### src/rtl/light_frame_sender_pkg.sv
// light_frame_sender_pkg: shared FSM encoding, byte-order constants and defaults
package light_frame_sender_pkg;
  localparam int PIXEL_COUNT_DEF = 150;
  localparam int UNIVERSES_DEF = 16;
  localparam int ACK_TIMEOUT = 1024;
  localparam logic [1:0] BLUE = 2'd0;
  localparam logic [1:0] GREEN = 2'd1;
  localparam logic [1:0] RED = 2'd2;
  typedef enum logic [2:0] {IDLE, SETUP, SHIFT, NEXT, HOLD, GAP} state_t;
  typedef struct packed {
    logic [7:0] b;
    logic [7:0] g;
    logic [7:0] r;
  } pixel_t;
endpackage

### src/rtl/light_frame_sender_spi_byte_tx.sv
// spi_byte_tx: SPI mode-0 byte shifter, MSB first
// Ports: clk, rst (sync, active high); load/tx_byte start a byte and restart the
// timing; sck idles low; mosi is the current bit; byte_done is high on the last
// cycle of the final high half, so a load on that cycle lands on the falling edge.
// After load: SCK_HALF cycles low, then 8 x (SCK_HALF high, SCK_HALF low) with the
// last low half left to the next load or to the caller.
module spi_byte_tx
  import light_frame_sender_pkg::*;
#(
  parameter int SCK_HALF = 4
) (
  input  logic       clk,
  input  logic       rst,
  input  logic       load,
  input  logic [7:0] tx_byte,
  output logic       sck,
  output logic       mosi,
  output logic       byte_done
);
  localparam int HW = $clog2(SCK_HALF);
  logic [7:0] sreg;
  logic [2:0] bits;
  logic [HW-1:0] cnt;
  logic active;
  logic half_end;
  assign half_end = active && cnt == HW'(SCK_HALF - 1);
  assign byte_done = half_end && sck && bits == 3'd7;
  assign mosi = sreg[7];
  always_ff @(posedge clk)
    if (rst) begin
      sreg <= '0;
      bits <= '0;
      cnt <= '0;
      active <= 1'b0;
      sck <= 1'b0;
    end else if (load) begin
      sreg <= tx_byte;
      bits <= '0;
      cnt <= '0;
      active <= 1'b1;
      sck <= 1'b0;
    end else if (active) begin
      cnt <= half_end ? '0 : cnt + 1'b1;
      if (half_end) begin
        sck <= !sck;
        if (sck) begin
          // data advances only on a falling edge; the last bit is held
          active <= bits != 3'd7;
          bits <= bits + 1'b1;
          sreg <= bits != 3'd7 ? {sreg[6:0], 1'b0} : sreg;
        end
      end
    end
endmodule

### src/rtl/light_frame_sender.sv
// light_frame_sender: streams one universe frame (header + B,G,R per pixel) over SPI
// Ports: clk, rst (sync, active high); start/universe request a frame; busy, done,
// err status; pix_rd/pix_addr read pixels, pix_blue/green/red return one cycle
// later; sender_cs/sck/mosi drive the SPI link; sender_done is the per-byte ack.
// Option: define LIGHT_SENDER_ACK_EN to pace bytes on sender_done with a timeout.
module light_frame_sender
  import light_frame_sender_pkg::*;
#(
  parameter int PIXEL_COUNT = PIXEL_COUNT_DEF,
  parameter int UNIVERSES = UNIVERSES_DEF,
  parameter int SCK_HALF = 4,
  parameter int CS_GAP = 16
) (
  input  logic       clk,
  input  logic       rst,
  input  logic       start,
  input  logic [7:0] universe,
  output logic       busy,
  output logic       done,
  output logic       err,
  output logic [7:0] pix_addr,
  output logic       pix_rd,
  input  logic [7:0] pix_blue,
  input  logic [7:0] pix_green,
  input  logic [7:0] pix_red,
  output logic       sender_cs,
  output logic       sender_sck,
  output logic       sender_mosi,
  input  logic       sender_done
);
  localparam int NBYTES = 1 + 3 * PIXEL_COUNT;
  localparam int BW = $clog2(NBYTES);
  localparam int PW = PIXEL_COUNT > 1 ? $clog2(PIXEL_COUNT) : 1;
  localparam int TBASE = CS_GAP > SCK_HALF ? CS_GAP : SCK_HALF;
`ifdef LIGHT_SENDER_ACK_EN
  localparam int TMAX = TBASE > ACK_TIMEOUT + 1 ? TBASE : ACK_TIMEOUT + 1;
`else
  localparam int TMAX = TBASE;
`endif
  localparam int TW = $clog2(TMAX);
  state_t state, nxt;
  logic [TW-1:0] tmr;
  logic [BW-1:0] byte_cnt;
  logic [1:0] color, nxt_color;
  logic [PW-1:0] pix;
  pixel_t hold;
  logic rd_d;
  logic accept, reject, load, adv, fetch, fin, tout;
  logic tmr_end, gap_end, last, pix_last, byte_done;
  logic [7:0] tx_byte, fetch_addr;
  assign busy = state != IDLE;
  assign accept = state == IDLE && start && 32'(universe) < UNIVERSES;
  assign reject = state == IDLE && start && !(32'(universe) < UNIVERSES);
  assign tmr_end = tmr == TW'(SCK_HALF - 1);
  assign gap_end = tmr == TW'(CS_GAP - 1);
  assign last = byte_cnt == BW'(NBYTES - 1);
  assign pix_last = pix == PW'(PIXEL_COUNT - 1);
  assign adv = load && state != IDLE;
  // byte_cnt/color describe the byte on the wire; the next one follows B,G,R order
  assign nxt_color = (byte_cnt == '0 || color == RED) ? BLUE : color + 2'd1;
  assign tx_byte = state == IDLE ? universe :
                   (byte_cnt == '0 || color == RED) ? hold.b :
                   color == BLUE ? hold.g : hold.r;
  assign fetch_addr = state == SETUP ? 8'd0 : 8'(pix) + 8'd1;
`ifdef LIGHT_SENDER_ACK_EN
  logic [2:0] ack_sync;
  logic ack_rise;
  assign ack_rise = ack_sync[1] && !ack_sync[2];
  always_ff @(posedge clk)
    ack_sync <= rst ? 3'b000 : {ack_sync[1:0], sender_done};
`else
  logic unused_ack;
  assign unused_ack = sender_done;
`endif
  always_comb begin
    nxt = state;
    load = 1'b0;
    fetch = 1'b0;
    fin = 1'b0;
    tout = 1'b0;
    case (state)
      IDLE: begin
        nxt = accept ? SETUP : IDLE;
        load = accept;
      end
      SETUP: begin
        nxt = tmr_end ? SHIFT : SETUP;
        fetch = tmr_end;
      end
      SHIFT: begin
        nxt = byte_done ? (last ? HOLD : NEXT) : SHIFT;
`ifdef LIGHT_SENDER_ACK_EN
        load = 1'b0;
`else
        load = byte_done && !last;
`endif
      end
      NEXT: begin
`ifdef LIGHT_SENDER_ACK_EN
        // the byte loaded on the ack is red when the one just sent was green
        load = ack_rise;
        tout = !ack_rise && tmr == TW'(ACK_TIMEOUT);
        nxt = ack_rise ? SHIFT : tout ? GAP : NEXT;
        fetch = ack_rise && color == GREEN && !pix_last;
`else
        nxt = tmr_end ? SHIFT : NEXT;
        fetch = tmr_end && color == RED && !pix_last;
`endif
      end
      HOLD: begin
        nxt = tmr_end ? GAP : HOLD;
        fin = tmr_end;
      end
      GAP: nxt = gap_end ? IDLE : GAP;
      default: nxt = IDLE;
    endcase
  end
  always_ff @(posedge clk)
    if (rst) begin
      state <= IDLE;
      tmr <= '0;
      byte_cnt <= '0;
      color <= BLUE;
      pix <= '0;
      hold <= '0;
      rd_d <= 1'b0;
      sender_cs <= 1'b1;
      done <= 1'b0;
      err <= 1'b0;
      pix_rd <= 1'b0;
      pix_addr <= 8'd0;
    end else begin
      state <= nxt;
      tmr <= nxt != state ? '0 : tmr + 1'b1;
      sender_cs <= accept ? 1'b0 : (fin || tout) ? 1'b1 : sender_cs;
      done <= fin;
      err <= reject || tout;
      pix_rd <= fetch;
      pix_addr <= fetch ? fetch_addr : pix_addr;
      rd_d <= pix_rd;
      hold <= rd_d ? {pix_blue, pix_green, pix_red} : hold;
      byte_cnt <= accept ? '0 : adv ? byte_cnt + 1'b1 : byte_cnt;
      color <= accept ? BLUE : adv ? nxt_color : color;
      pix <= accept ? '0 : (adv && byte_cnt != '0 && color == RED) ? pix + 1'b1 : pix;
    end
  spi_byte_tx #(.SCK_HALF(SCK_HALF)) u_tx (
    .clk      (clk),
    .rst      (rst),
    .load     (load),
    .tx_byte  (tx_byte),
    .sck      (sender_sck),
    .mosi     (sender_mosi),
    .byte_done(byte_done)
  );
endmodule

### config.mk
export PLATFORM = asap7
export DESIGN_NAME = light_frame_sender
export DESIGN_NICKNAME = d
export VERILOG_FILES = /design/src/rtl/light_frame_sender_pkg.sv /design/src/rtl/light_frame_sender_spi_byte_tx.sv /design/src/rtl/light_frame_sender.sv
export SDC_FILE = /design/constraint.sdc
export NUM_CORES = 1
export LEC_CHECK = 0
export ABC_AREA = 1
export BUFFER_PORTS_ARGS = -buffer_cell BUFx2_ASAP7_75t_R
export CAP_MARGIN = 20
export CORE_MARGIN = 1.5
export CORE_UTILIZATION = 50
export CORNER = BC
export DETAILED_ROUTE_END_ITERATION = 7
export PLACE_DENSITY = 0.82
export SYNTH_ARGS = -nofsm -noshare
export SYNTH_HDL_FRONTEND = slang
export SYNTH_SLANG_ARGS = --single-unit
### constraint.sdc
# times in ps, capacitances in fF
create_clock -name clk -period 210 [get_ports clk]
set_input_delay 63 -clock clk [delete_from_list [all_inputs] [get_ports clk]]
set_output_delay 63 -clock clk [all_outputs]
set_load 2 [all_outputs]
==> metrics.txt, run 1 <==
Synth area leaders DFFHQNx1, NAND2x1, NOR2x1; 1st-pass router iterations 4; WL/cell approximately 1.7 um; Net Count, Synth 518; ant diodes 0; largest family of logic cells by synthesized area simple AND/OR/NAND/NOR gates; simple-gate share of the synthesized area just over 30%; Synth cell types 32; WS Path Type register to output port; vias in the first global route between 3000 and 4000; Ports just over 50; Worst Min Path Start pix_red[3]; total negative slack 0 ps; Fin Hold WS between 30 and 40 ps; final hold violation count 0; post-synthesis adder-cell area fraction 0%; Synth Cell Area 60.61 um^2; area leader, netlist DFFHQNx1; number of synthesized register bits 78; Worst-path clk slew approximately 21 ps; Compound-Gate Fraction of Synth Area 20.95%; PD cells ~14000 mW/mm^2; Pins Over Slew Limit 0; Syn. warnings 1; RR Startpoint state[2]; sw frac 26.36%; largest net degree at the start of global routing 41; final instance area 69.55 um^2; worst setup margin 2.221 ps; Nets 588; net load switching power between 0.2 and 0.3 mW; maximum capacitance violations 0; Fmax ~4800 MHz; Setup WS pre-CTS between 0.1 and 0.15 ps; CP endpoint kind output port; Max clock buf depth 2; Slew HR between 70% and 80%; CP arrival around 140 ps; chip height approximately 14 um; fillcell total 591; CTS tree built; Critical Path Start state[2]; Max VDD drop roughly 0.011 V; worst min path class input port to register; first-pass GRT wire length 1787 um; # clock sinks between 70 and 80; final core occ around three fifths; most frequent cells in the layout DFFHQNx1, NAND2x1, INVx1; All-Layer GR Usage 6.826%; Die ar. around 200 um^2; Rows 40; Port-buffer cells 49; synthesis-to-layout area growth 14.75%; Crit Path Max Fanout 2; Critical Path RT around 150 ps; GPL Wtd Cong roughly 0.53; Int Power slightly above 0.7 mW; Routed WL roughly 1100 um; Final Power between 0.9 and 1 mW; DR iter-0 viols 79; TritonCTS Buffers 9; Tcrit/Tclk final 98.94%; status finished clean; die span in x 14.01 um; XOR/XNOR Fraction of Synth Area slightly below 3%; core area 118.4 um^2; post-route minimum period around 210 ps; Slew @ Worst Pin 67.46 ps; placed instance area 67.21 um^2; via count 4179; ratio of cells with drive above 1 in the final layout roughly a third; Skew-Pair Late Insertion Delay about 48 ps; detailed-route DRC error count 0; Combinational Power Share under 10%; Synth top area share a little under two fifths; HPWL after detailed placement about 840 um; RSZ-0062 raised after global routing yes; mean post-synth cell area between 0.1 and 0.15 um^2; Final Skew around 3.4 ps; # setup viols final 0; CTS root buf BUFx4; Hold-fix buffers, CTS 0; post-synthesis sequential area ratio between 30% and 40%; Reg power frac 57.5%; Mapped Cells 482; clock power share between 30% and 40%; Overflow after GRT 0; non-filler cells, final around 640; Inst Count DP between 600 and 700; antenna viol nets, final 0; Via density between 6 and 7; Leakage approximately 45 nW; crit start category register; commonest non-fill, non-tap cell in the layout DFFHQNx1; htree depth 3; Initial Utilization between 50% and 60%
[per-layer routing]
layer  GRT usage [%]  vias to the layer above  routed length, um
M7                 0                        -                  0
M6                 0                        0                  0
M5             1.861                        0                 37
M4             2.799                       31                105
M3             13.11                      210                510
M2             15.60                     2222                431
M1                 -                     1716                  -
[state kept, by name, summed over array words and instances, names as in the netlist, 2 cells and up]
name and cells:
u_tx.cnt 2, hold 24, state 3, color 2, u_tx.bits 3, pix 8
byte_cnt 9, u_tx.sreg 8, pix_addr 8, tmr 4
[cell usage after synthesis]
master / number
AND3x1: 37
OR4x1: 2
BUFx3: 2
DFFHQNx1: 78
OAI21x1: 17
NOR3x1: 8
INVx3: 1
INVx1: 57
OA21x2: 11
AND2x4: 1
AOI211x1: 3
NAND2x1: 67
AO21x1: 23
AOI221x1: 1
NOR2x1: 52
OR2x2: 4
OAI22x1: 7
NAND3x1: 3
NOR2x2: 3
AND4x1: 3
XNOR2x2: 2
BUFx6f: 3
OR4x2: 1
OA211x2: 24
NAND3x2: 1
NAND2x2: 2
XOR2x2: 9
INVx2: 3
AOI21x1: 26
AND2x2: 14
OR3x2: 1
BUFx2: 16
[cells by family (layout without fill, tap and decap cells)]
| kind of cell | after synthesis | count (layout) |
|---|---|---|
| flops | 78 | 78 |
| buf+inv | 82 | 157 |
| compound gates | 112 | 112 |
| simple gates | 199 | 199 |
| xor+xnor | 11 | 11 |
[worst max-delay path, stage by stage, from the launching register on]
cell and delay, ps:
DFFHQNx1 42, BUFx3 16, AND3x4 20, INVx3 6, BUFx6f 12
[cell type report]
| class | instances | area, um^2 | area share, % |
|---|---|---|---|
| Clock inverter | 6 | 0.5540 | 0.7966 |
| Tap cell | 80 | 2.333 | 3.354 |
| Timing Repair Buffer | 80 | 6.503 | 9.350 |
| Multi-Input combinational cell | 322 | 33.58 | 48.28 |
| Inverter | 61 | 2.785 | 4.004 |
| Sequential cell | 78 | 22.76 | 32.73 |
| Clock buffer | 10 | 1.035 | 1.488 |
[path summary, 6_finish.rpt]
| path | slack [ps] | to | cells past startpoint |
|---|---|---|---|
| setup / recovery | 2 | busy | 4 |
| hold / removal | 32 | hold[3] | 2 |
| setup reg to reg | 6 | byte_cnt[2] | 11 |
| hold reg to reg | 36 | pix_addr[4] | 1 |
[repair_timing]
action                                  CTS  global route
setup buffers                             4             0
gates cloned                              0             0
resized for setup                         5             6
endpoints found under the setup margin    1            10
pin swaps                                 0             1
[power groups by stage]
stage          Clock (mW)  Sequential, mW  Combinational [mW]
6_report            0.356           0.567              0.0632
5_1_grt             0.372           0.566              0.0660
4_1_cts             0.357           0.567              0.0627
3_5_place_dp            0           0.589              0.0617
3_3_place_gp            0           0.589              0.0610
2_1_floorplan           0           0.589              0.0405
No activity file was read; power rests on OpenSTA's default activity.
==> inputs of run 2 (changes only) <==
--- a/config.mk
+++ b/config.mk
@@ -12,7 +12,7 @@
 export CORE_UTILIZATION = 50
 export CORNER = BC
 export DETAILED_ROUTE_END_ITERATION = 7
-export PLACE_DENSITY = 0.82
+export PLACE_DENSITY = 0.79
 export SYNTH_ARGS = -nofsm -noshare
 export SYNTH_HDL_FRONTEND = slang
 export SYNTH_SLANG_ARGS = --single-unit
==> constraint.sdc (replaced) <==
# times in ps, capacitances in fF
create_clock -name clk -period 206 [get_ports clk]
set_input_delay 61.8 -clock clk [delete_from_list [all_inputs] [get_ports clk]]
set_output_delay 61.8 -clock clk [all_outputs]
set_load 2 [all_outputs]
==> metrics.txt, run 2 (synthesis results as in run 1) <==
WL/cell 1.684 um (-1.2%); Largest regs hold (24), byte_cnt (9); 1st-pass router iterations 3 (-1); Pins Over Slew Limit 0 (unchanged); antenna viol nets, final 0 (unchanged); # clock sinks 78 (unchanged); Fmax 4603 MHz; M2 usage 15.44% (-0.16 points); commonest non-fill, non-tap cell in the layout DFFHQNx1; TritonCTS Buffers 9 (unchanged); Crit Path Max Fanout 2 (unchanged); Reg power frac 53.9% (-3.6 points); DR iter-0 viols 87 (+10%); synthesis-to-layout area growth 17.42%; Rows 40 (unchanged); Slew @ Worst Pin 77.64 ps (+10.18 ps); die span in x 14.01 um (unchanged); Nets 599 (+1.9%); Max clock buf depth 2 (unchanged); core area 118.4 um^2 (unchanged); WS Path Type register to output port; Worst-path clk slew 21 ps (about the same); M3 wire length 521 um (+2.2%); crit start category register; Max VDD drop 0.009884 V (-6.3%); Slew HR 75.74% (-3.2 points); failing checks negative setup slack; Initial Utilization 51.19% (unchanged); Int Power 0.8050 mW (+11%); RSZ-0062 raised after global routing yes; Hold-fix buffers, CTS 0 (unchanged); M4 WL post-DR 89 um (-15%); final instance area 71.17 um^2 (+2.3%); Skew-Pair Late Insertion Delay 49 ps (about the same); Tcrit/Tclk final 105.5%; worst min path class input port to register; clock power share 39.6% (+3.5 points); maximum capacitance violations 0 (unchanged); Fin Hold WS 30.74 ps (-1.562 ps); htree depth 3 (unchanged); # setup viols final 1 (+1); HPWL after detailed placement 851.1 um (+1.8%); CP endpoint kind output port; Combinational Power Share 6.5% (about the same); Routed WL 1091 um (+0.55%); All-Layer GR Usage 6.886% (+0.060 points); Overflow after GRT 0 (unchanged); Final Skew 3.881 ps (+0.4854 ps); M2 Wirelength 438 um (+1.6%); Top reg by flops hold; Critical Path RT 144 ps (-3 ps); via count 4146 (-0.79%); Port-buffer cells 49 (unchanged); net load switching power 0.2657 mW (+2.2%); most frequent cells in the layout DFFHQNx1, NAND2x1, INVx1; placed instance area 67.94 um^2 (+1.1%); PD cells 15050 mW/mm^2 (+6.1%); status finished with violations; Reg area 22.76 um^2 (unchanged); CP arrival 155 ps (+11 ps); Final Power 1.071 mW (+8.6%); largest net degree at the start of global routing 23 (-44%); max FFs per register 24 (unchanged); area of the multi-input gates 33.58 um^2 (unchanged); final hold violation count 0 (unchanged); ratio of cells with drive above 1 in the final layout 33.27% (+1.3 points); total negative slack -11.25 ps (-11.25 ps); ant diodes 0 (unchanged); CTS root buf BUFx4; sw frac 24.81% (-1.5 points); GRT busiest layer M2; vias in the first global route 4065 (+1.7%); post-route minimum period 217.3 ps; GPL Wtd Cong 0.5346 (+1.4%); GRT M4 Usage 2.195% (-0.60 points); Leakage 47.70 nW (+5.1%); grt M3 use 13.91% (+0.80 points); worst setup margin -11.25 ps (-13.47 ps); Die ar. 196.3 um^2 (unchanged); Ports 51 (unchanged); fillcell total 599 (+1.4%); reg2reg setup slack 4 ps (-2 ps); first-pass GRT wire length 1794 um (+0.39%); detailed-route DRC error count 0 (unchanged); Via density 6.398 (-2.5%); chip height 14.01 um (unchanged); CTS tree built
-- run 2: changes by cell type in the layout (fill, tap and decap cells not counted) --
cell / previous run / this run
INVx5: 1 / 2
INVx6: 2 / 1
BUFx3: 28 / 34
INVx4: 1 / 2
BUFx6f: 3 / 8
INVx3: 4 / 2
BUFx24: 0 / 1
-- run 2: final timing paths --
check                end   startpoint  depth (start not counted)
max                 busy     state[2]                          5
min              hold[3]   pix_red[3]                          2
max reg2reg       pix[1]  byte_cnt[0]                          7
min reg2reg  pix_addr[5]  pix_addr[5]                          1
-- run 2: area by class of cell --
cell class                      count  share of cell area, %
Clock buffer                       11                  2.069
Clock inverter                      5                 0.6556
Inverter                           61                  3.934
Multi-Input combinational cell    322                  47.18
Sequential cell                    78                  31.98
Tap cell                           80                  3.278
Timing Repair Buffer               91                  10.90
-- run 2: critical path: stages, from the launching register on --
cell,delay (ps)
DFFHQNx1,41
BUFx3,16
AND3x4,19
BUFx6f,13
INVx4,5
BUFx6f,11
-- run 2: through the flow --
step | cells | util [%] | setup slack (ps)
2_1_floorplan | 482 | - | 1.289
3_3_place_gp | 624 | 57.39 | -4.376
3_5_place_dp | 624 | 57.39 | -5.074
4_1_cts | 645 | 59.67 | -10.72
5_1_grt | 648 | 60.11 | -15.64
6_report | 648 | 60.11 | -11.25
-- run 2: power by group through the flow --
stage / Clock (mW) / Sequential [mW] / Combinational (mW)
after floorplan: 0 / 0.600 / 0.0413
after global placement: 0 / 0.600 / 0.0640
after detailed placement: 0 / 0.601 / 0.0644
after CTS: 0.427 / 0.578 / 0.0666
after global routing: 0.440 / 0.577 / 0.0722
final: 0.424 / 0.577 / 0.0692
-- run 2: metal layers --
layer,part of all wire [%],vias up
M2,40,2177
M1,-,1738
M5,3.8,0
M4,8.2,39
M7,0,-
M6,0,0
M3,48,192
-- run 2: repair_timing --
action,CTS,global route
hold endpoints to repair,0,0
pin swaps,0,1
setup endpoints to repair,1,17
resized for setup,9,6
setup buffers,5,3
==> inputs of run 3 (changes only) <==
--- a/config.mk
+++ b/config.mk
@@ -12,6 +12,7 @@
 export CORE_UTILIZATION = 50
 export CORNER = BC
 export DETAILED_ROUTE_END_ITERATION = 7
+export MAX_ROUTING_LAYER = M5
 export PLACE_DENSITY = 0.79
 export SYNTH_ARGS = -nofsm -noshare
 export SYNTH_HDL_FRONTEND = slang
==> metrics.txt, run 3 (synthesis results as in run 1) <==
status finished with violations; failing checks negative setup slack; ant diodes 0 (unchanged); Via density 6.337 (-0.96%); HPWL after detailed placement 838.4 um (-1.5%); Ports 51 (unchanged); Hold-fix buffers, CTS 0 (unchanged); non-filler cells, final 650 (+0.31%); CTS root buf BUFx4; M3 wire length 527 um (+1.2%); Port-buffer cells 49 (unchanged); Fin Hold WS 31.07 ps (+0.3262 ps); Rows 40 (unchanged); M4 WL post-DR 81 um (-9.0%); # setup viols final 1 (unchanged); detailed-route DRC error count 0 (unchanged); M2 Wirelength 456 um (+4.1%); max FFs per register 24 (unchanged); Tcrit/Tclk final 101.0% (-4.5 points); Skew-Pair Late Insertion Delay 49 ps (about the same); CP endpoint kind output port; commonest non-fill, non-tap cell in the layout DFFHQNx1; Die ar. 196.3 um^2 (unchanged); Initial Utilization 51.19% (unchanged); worst setup margin -2.013 ps (+9.238 ps); Nets 601 (+0.33%); All-Layer GR Usage 9.037% (+2.2 points); # clock sinks 78 (unchanged); Pins Over Slew Limit 0 (unchanged); antenna viol nets, final 0 (unchanged); Routed WL 1094 um (+0.27%); Top reg by flops hold; Critical Path RT 144 ps (about the same); post-route minimum period 208.0 ps (-9.238 ps); TritonCTS Buffers 9 (unchanged); chip height 14.01 um (unchanged); DR iter-0 viols 74 (-15%); total negative slack -2.013 ps (+9.238 ps); PD cells 14360 mW/mm^2 (-4.6%); Setup WS pre-CTS -6.792 ps (-1.718 ps); Max VDD drop 0.007343 V (-26%); Final Skew 3.725 ps (-0.1560 ps); synthesis-to-layout area growth 17.18%; htree depth 3 (unchanged); 1st-pass router iterations 4 (+1); CP arrival 146 ps (-9 ps); die span in x 14.01 um (unchanged); core area 118.4 um^2 (unchanged); Slew HR 75.87% (+0.13 points); crit start category register; RSZ-0062 raised after global routing yes; CTS tree built; final hold violation count 0 (unchanged); placed instance area 67.94 um^2 (unchanged); final instance area 71.02 um^2 (-0.20%); most frequent cells in the layout DFFHQNx1, NAND2x1, INVx1; worst min path class input port to register; WL/cell 1.683 um (about the same); Final Power 1.020 mW (-4.7%); vias in the first global route 4005 (-1.5%); Worst-path clk slew 21 ps (about the same); largest net degree at the start of global routing 23 (unchanged); Leakage 47.67 nW (about the same); Slew @ Worst Pin 77.21 ps (-0.4260 ps); first-pass GRT wire length 1809 um (+0.84%); Crit Path Max Fanout 2 (unchanged); WS Path Type register to output port; GPL Wtd Cong 0.5674 (+6.1%); ratio of cells with drive above 1 in the final layout 33.68% (+0.41 points); Max clock buf depth 2 (unchanged); final core occ 59.99% (-0.12 points); Largest regs hold (24), byte_cnt (9); via count 4119 (-0.65%); Inst Count DP 624 (unchanged); maximum capacitance violations 0 (unchanged); Fmax 4807 MHz (+4.4%); Overflow after GRT 0 (unchanged)
-- run 3: cell count changes in the layout (fill, tap and decap cells not counted), sizes merged --
| cell | delta |
|---|---|
| BUF | +2 |
-- run 3: final cells by class --
class | count | area [um^2]
Clock inverter | 5 | 0.5103
Clock buffer | 11 | 1.152
Timing Repair Buffer | 93 | 7.888
Fill cell | 590 | 47.37
Sequential cell | 78 | 22.76
Inverter | 61 | 2.799
Tap cell | 80 | 2.333
Multi-Input combinational cell | 322 | 33.58
-- run 3: what timing repair did --
item                       CTS  global route
resized for setup           12             4
cloned                       0             1
pin swaps                    2             3
setup endpoints to repair    1            15
setup buffers                7             3
-- run 3: where the power goes --
part | internal [mW] | switching, mW
Combinational | 0.0316 | 0.0353
Clock | 0.148 | 0.228
Sequential | 0.574 | 0.00375
Total | 0.753 | 0.267
-- run 3: worst max-delay path, cell delays in order, from the launching register on --
cell and delay (ps):
DFFHQNx2 46, AND3x4 21, BUFx6f 13, INVx4 5, BUFx6f 11
-- run 3: per-layer routing --
metal / part of all wire, % / track usage, % / vias to the layer above
M6: 0 / - / 0
M3: 48 / 13.83 / 169
M2: 42 / 15.92 / 2178
M4: 7.4 / 2.638 / 30
M1: - / - / 1742
M7: 0 / - / -
M5: 2.6 / 1.364 / 0
-- run 3: path summary, 6_finish.rpt --
path	from	endpoint	slack, ps	depth (start not counted)
hold / removal	pix_red[4]	hold[4]	31	2
setup reg to reg	state[1]	u_tx.bits[1]	5	9
hold reg to reg	pix_addr[0]	pix_addr[0]	37	1
setup / recovery	state[1]	busy	-2	4
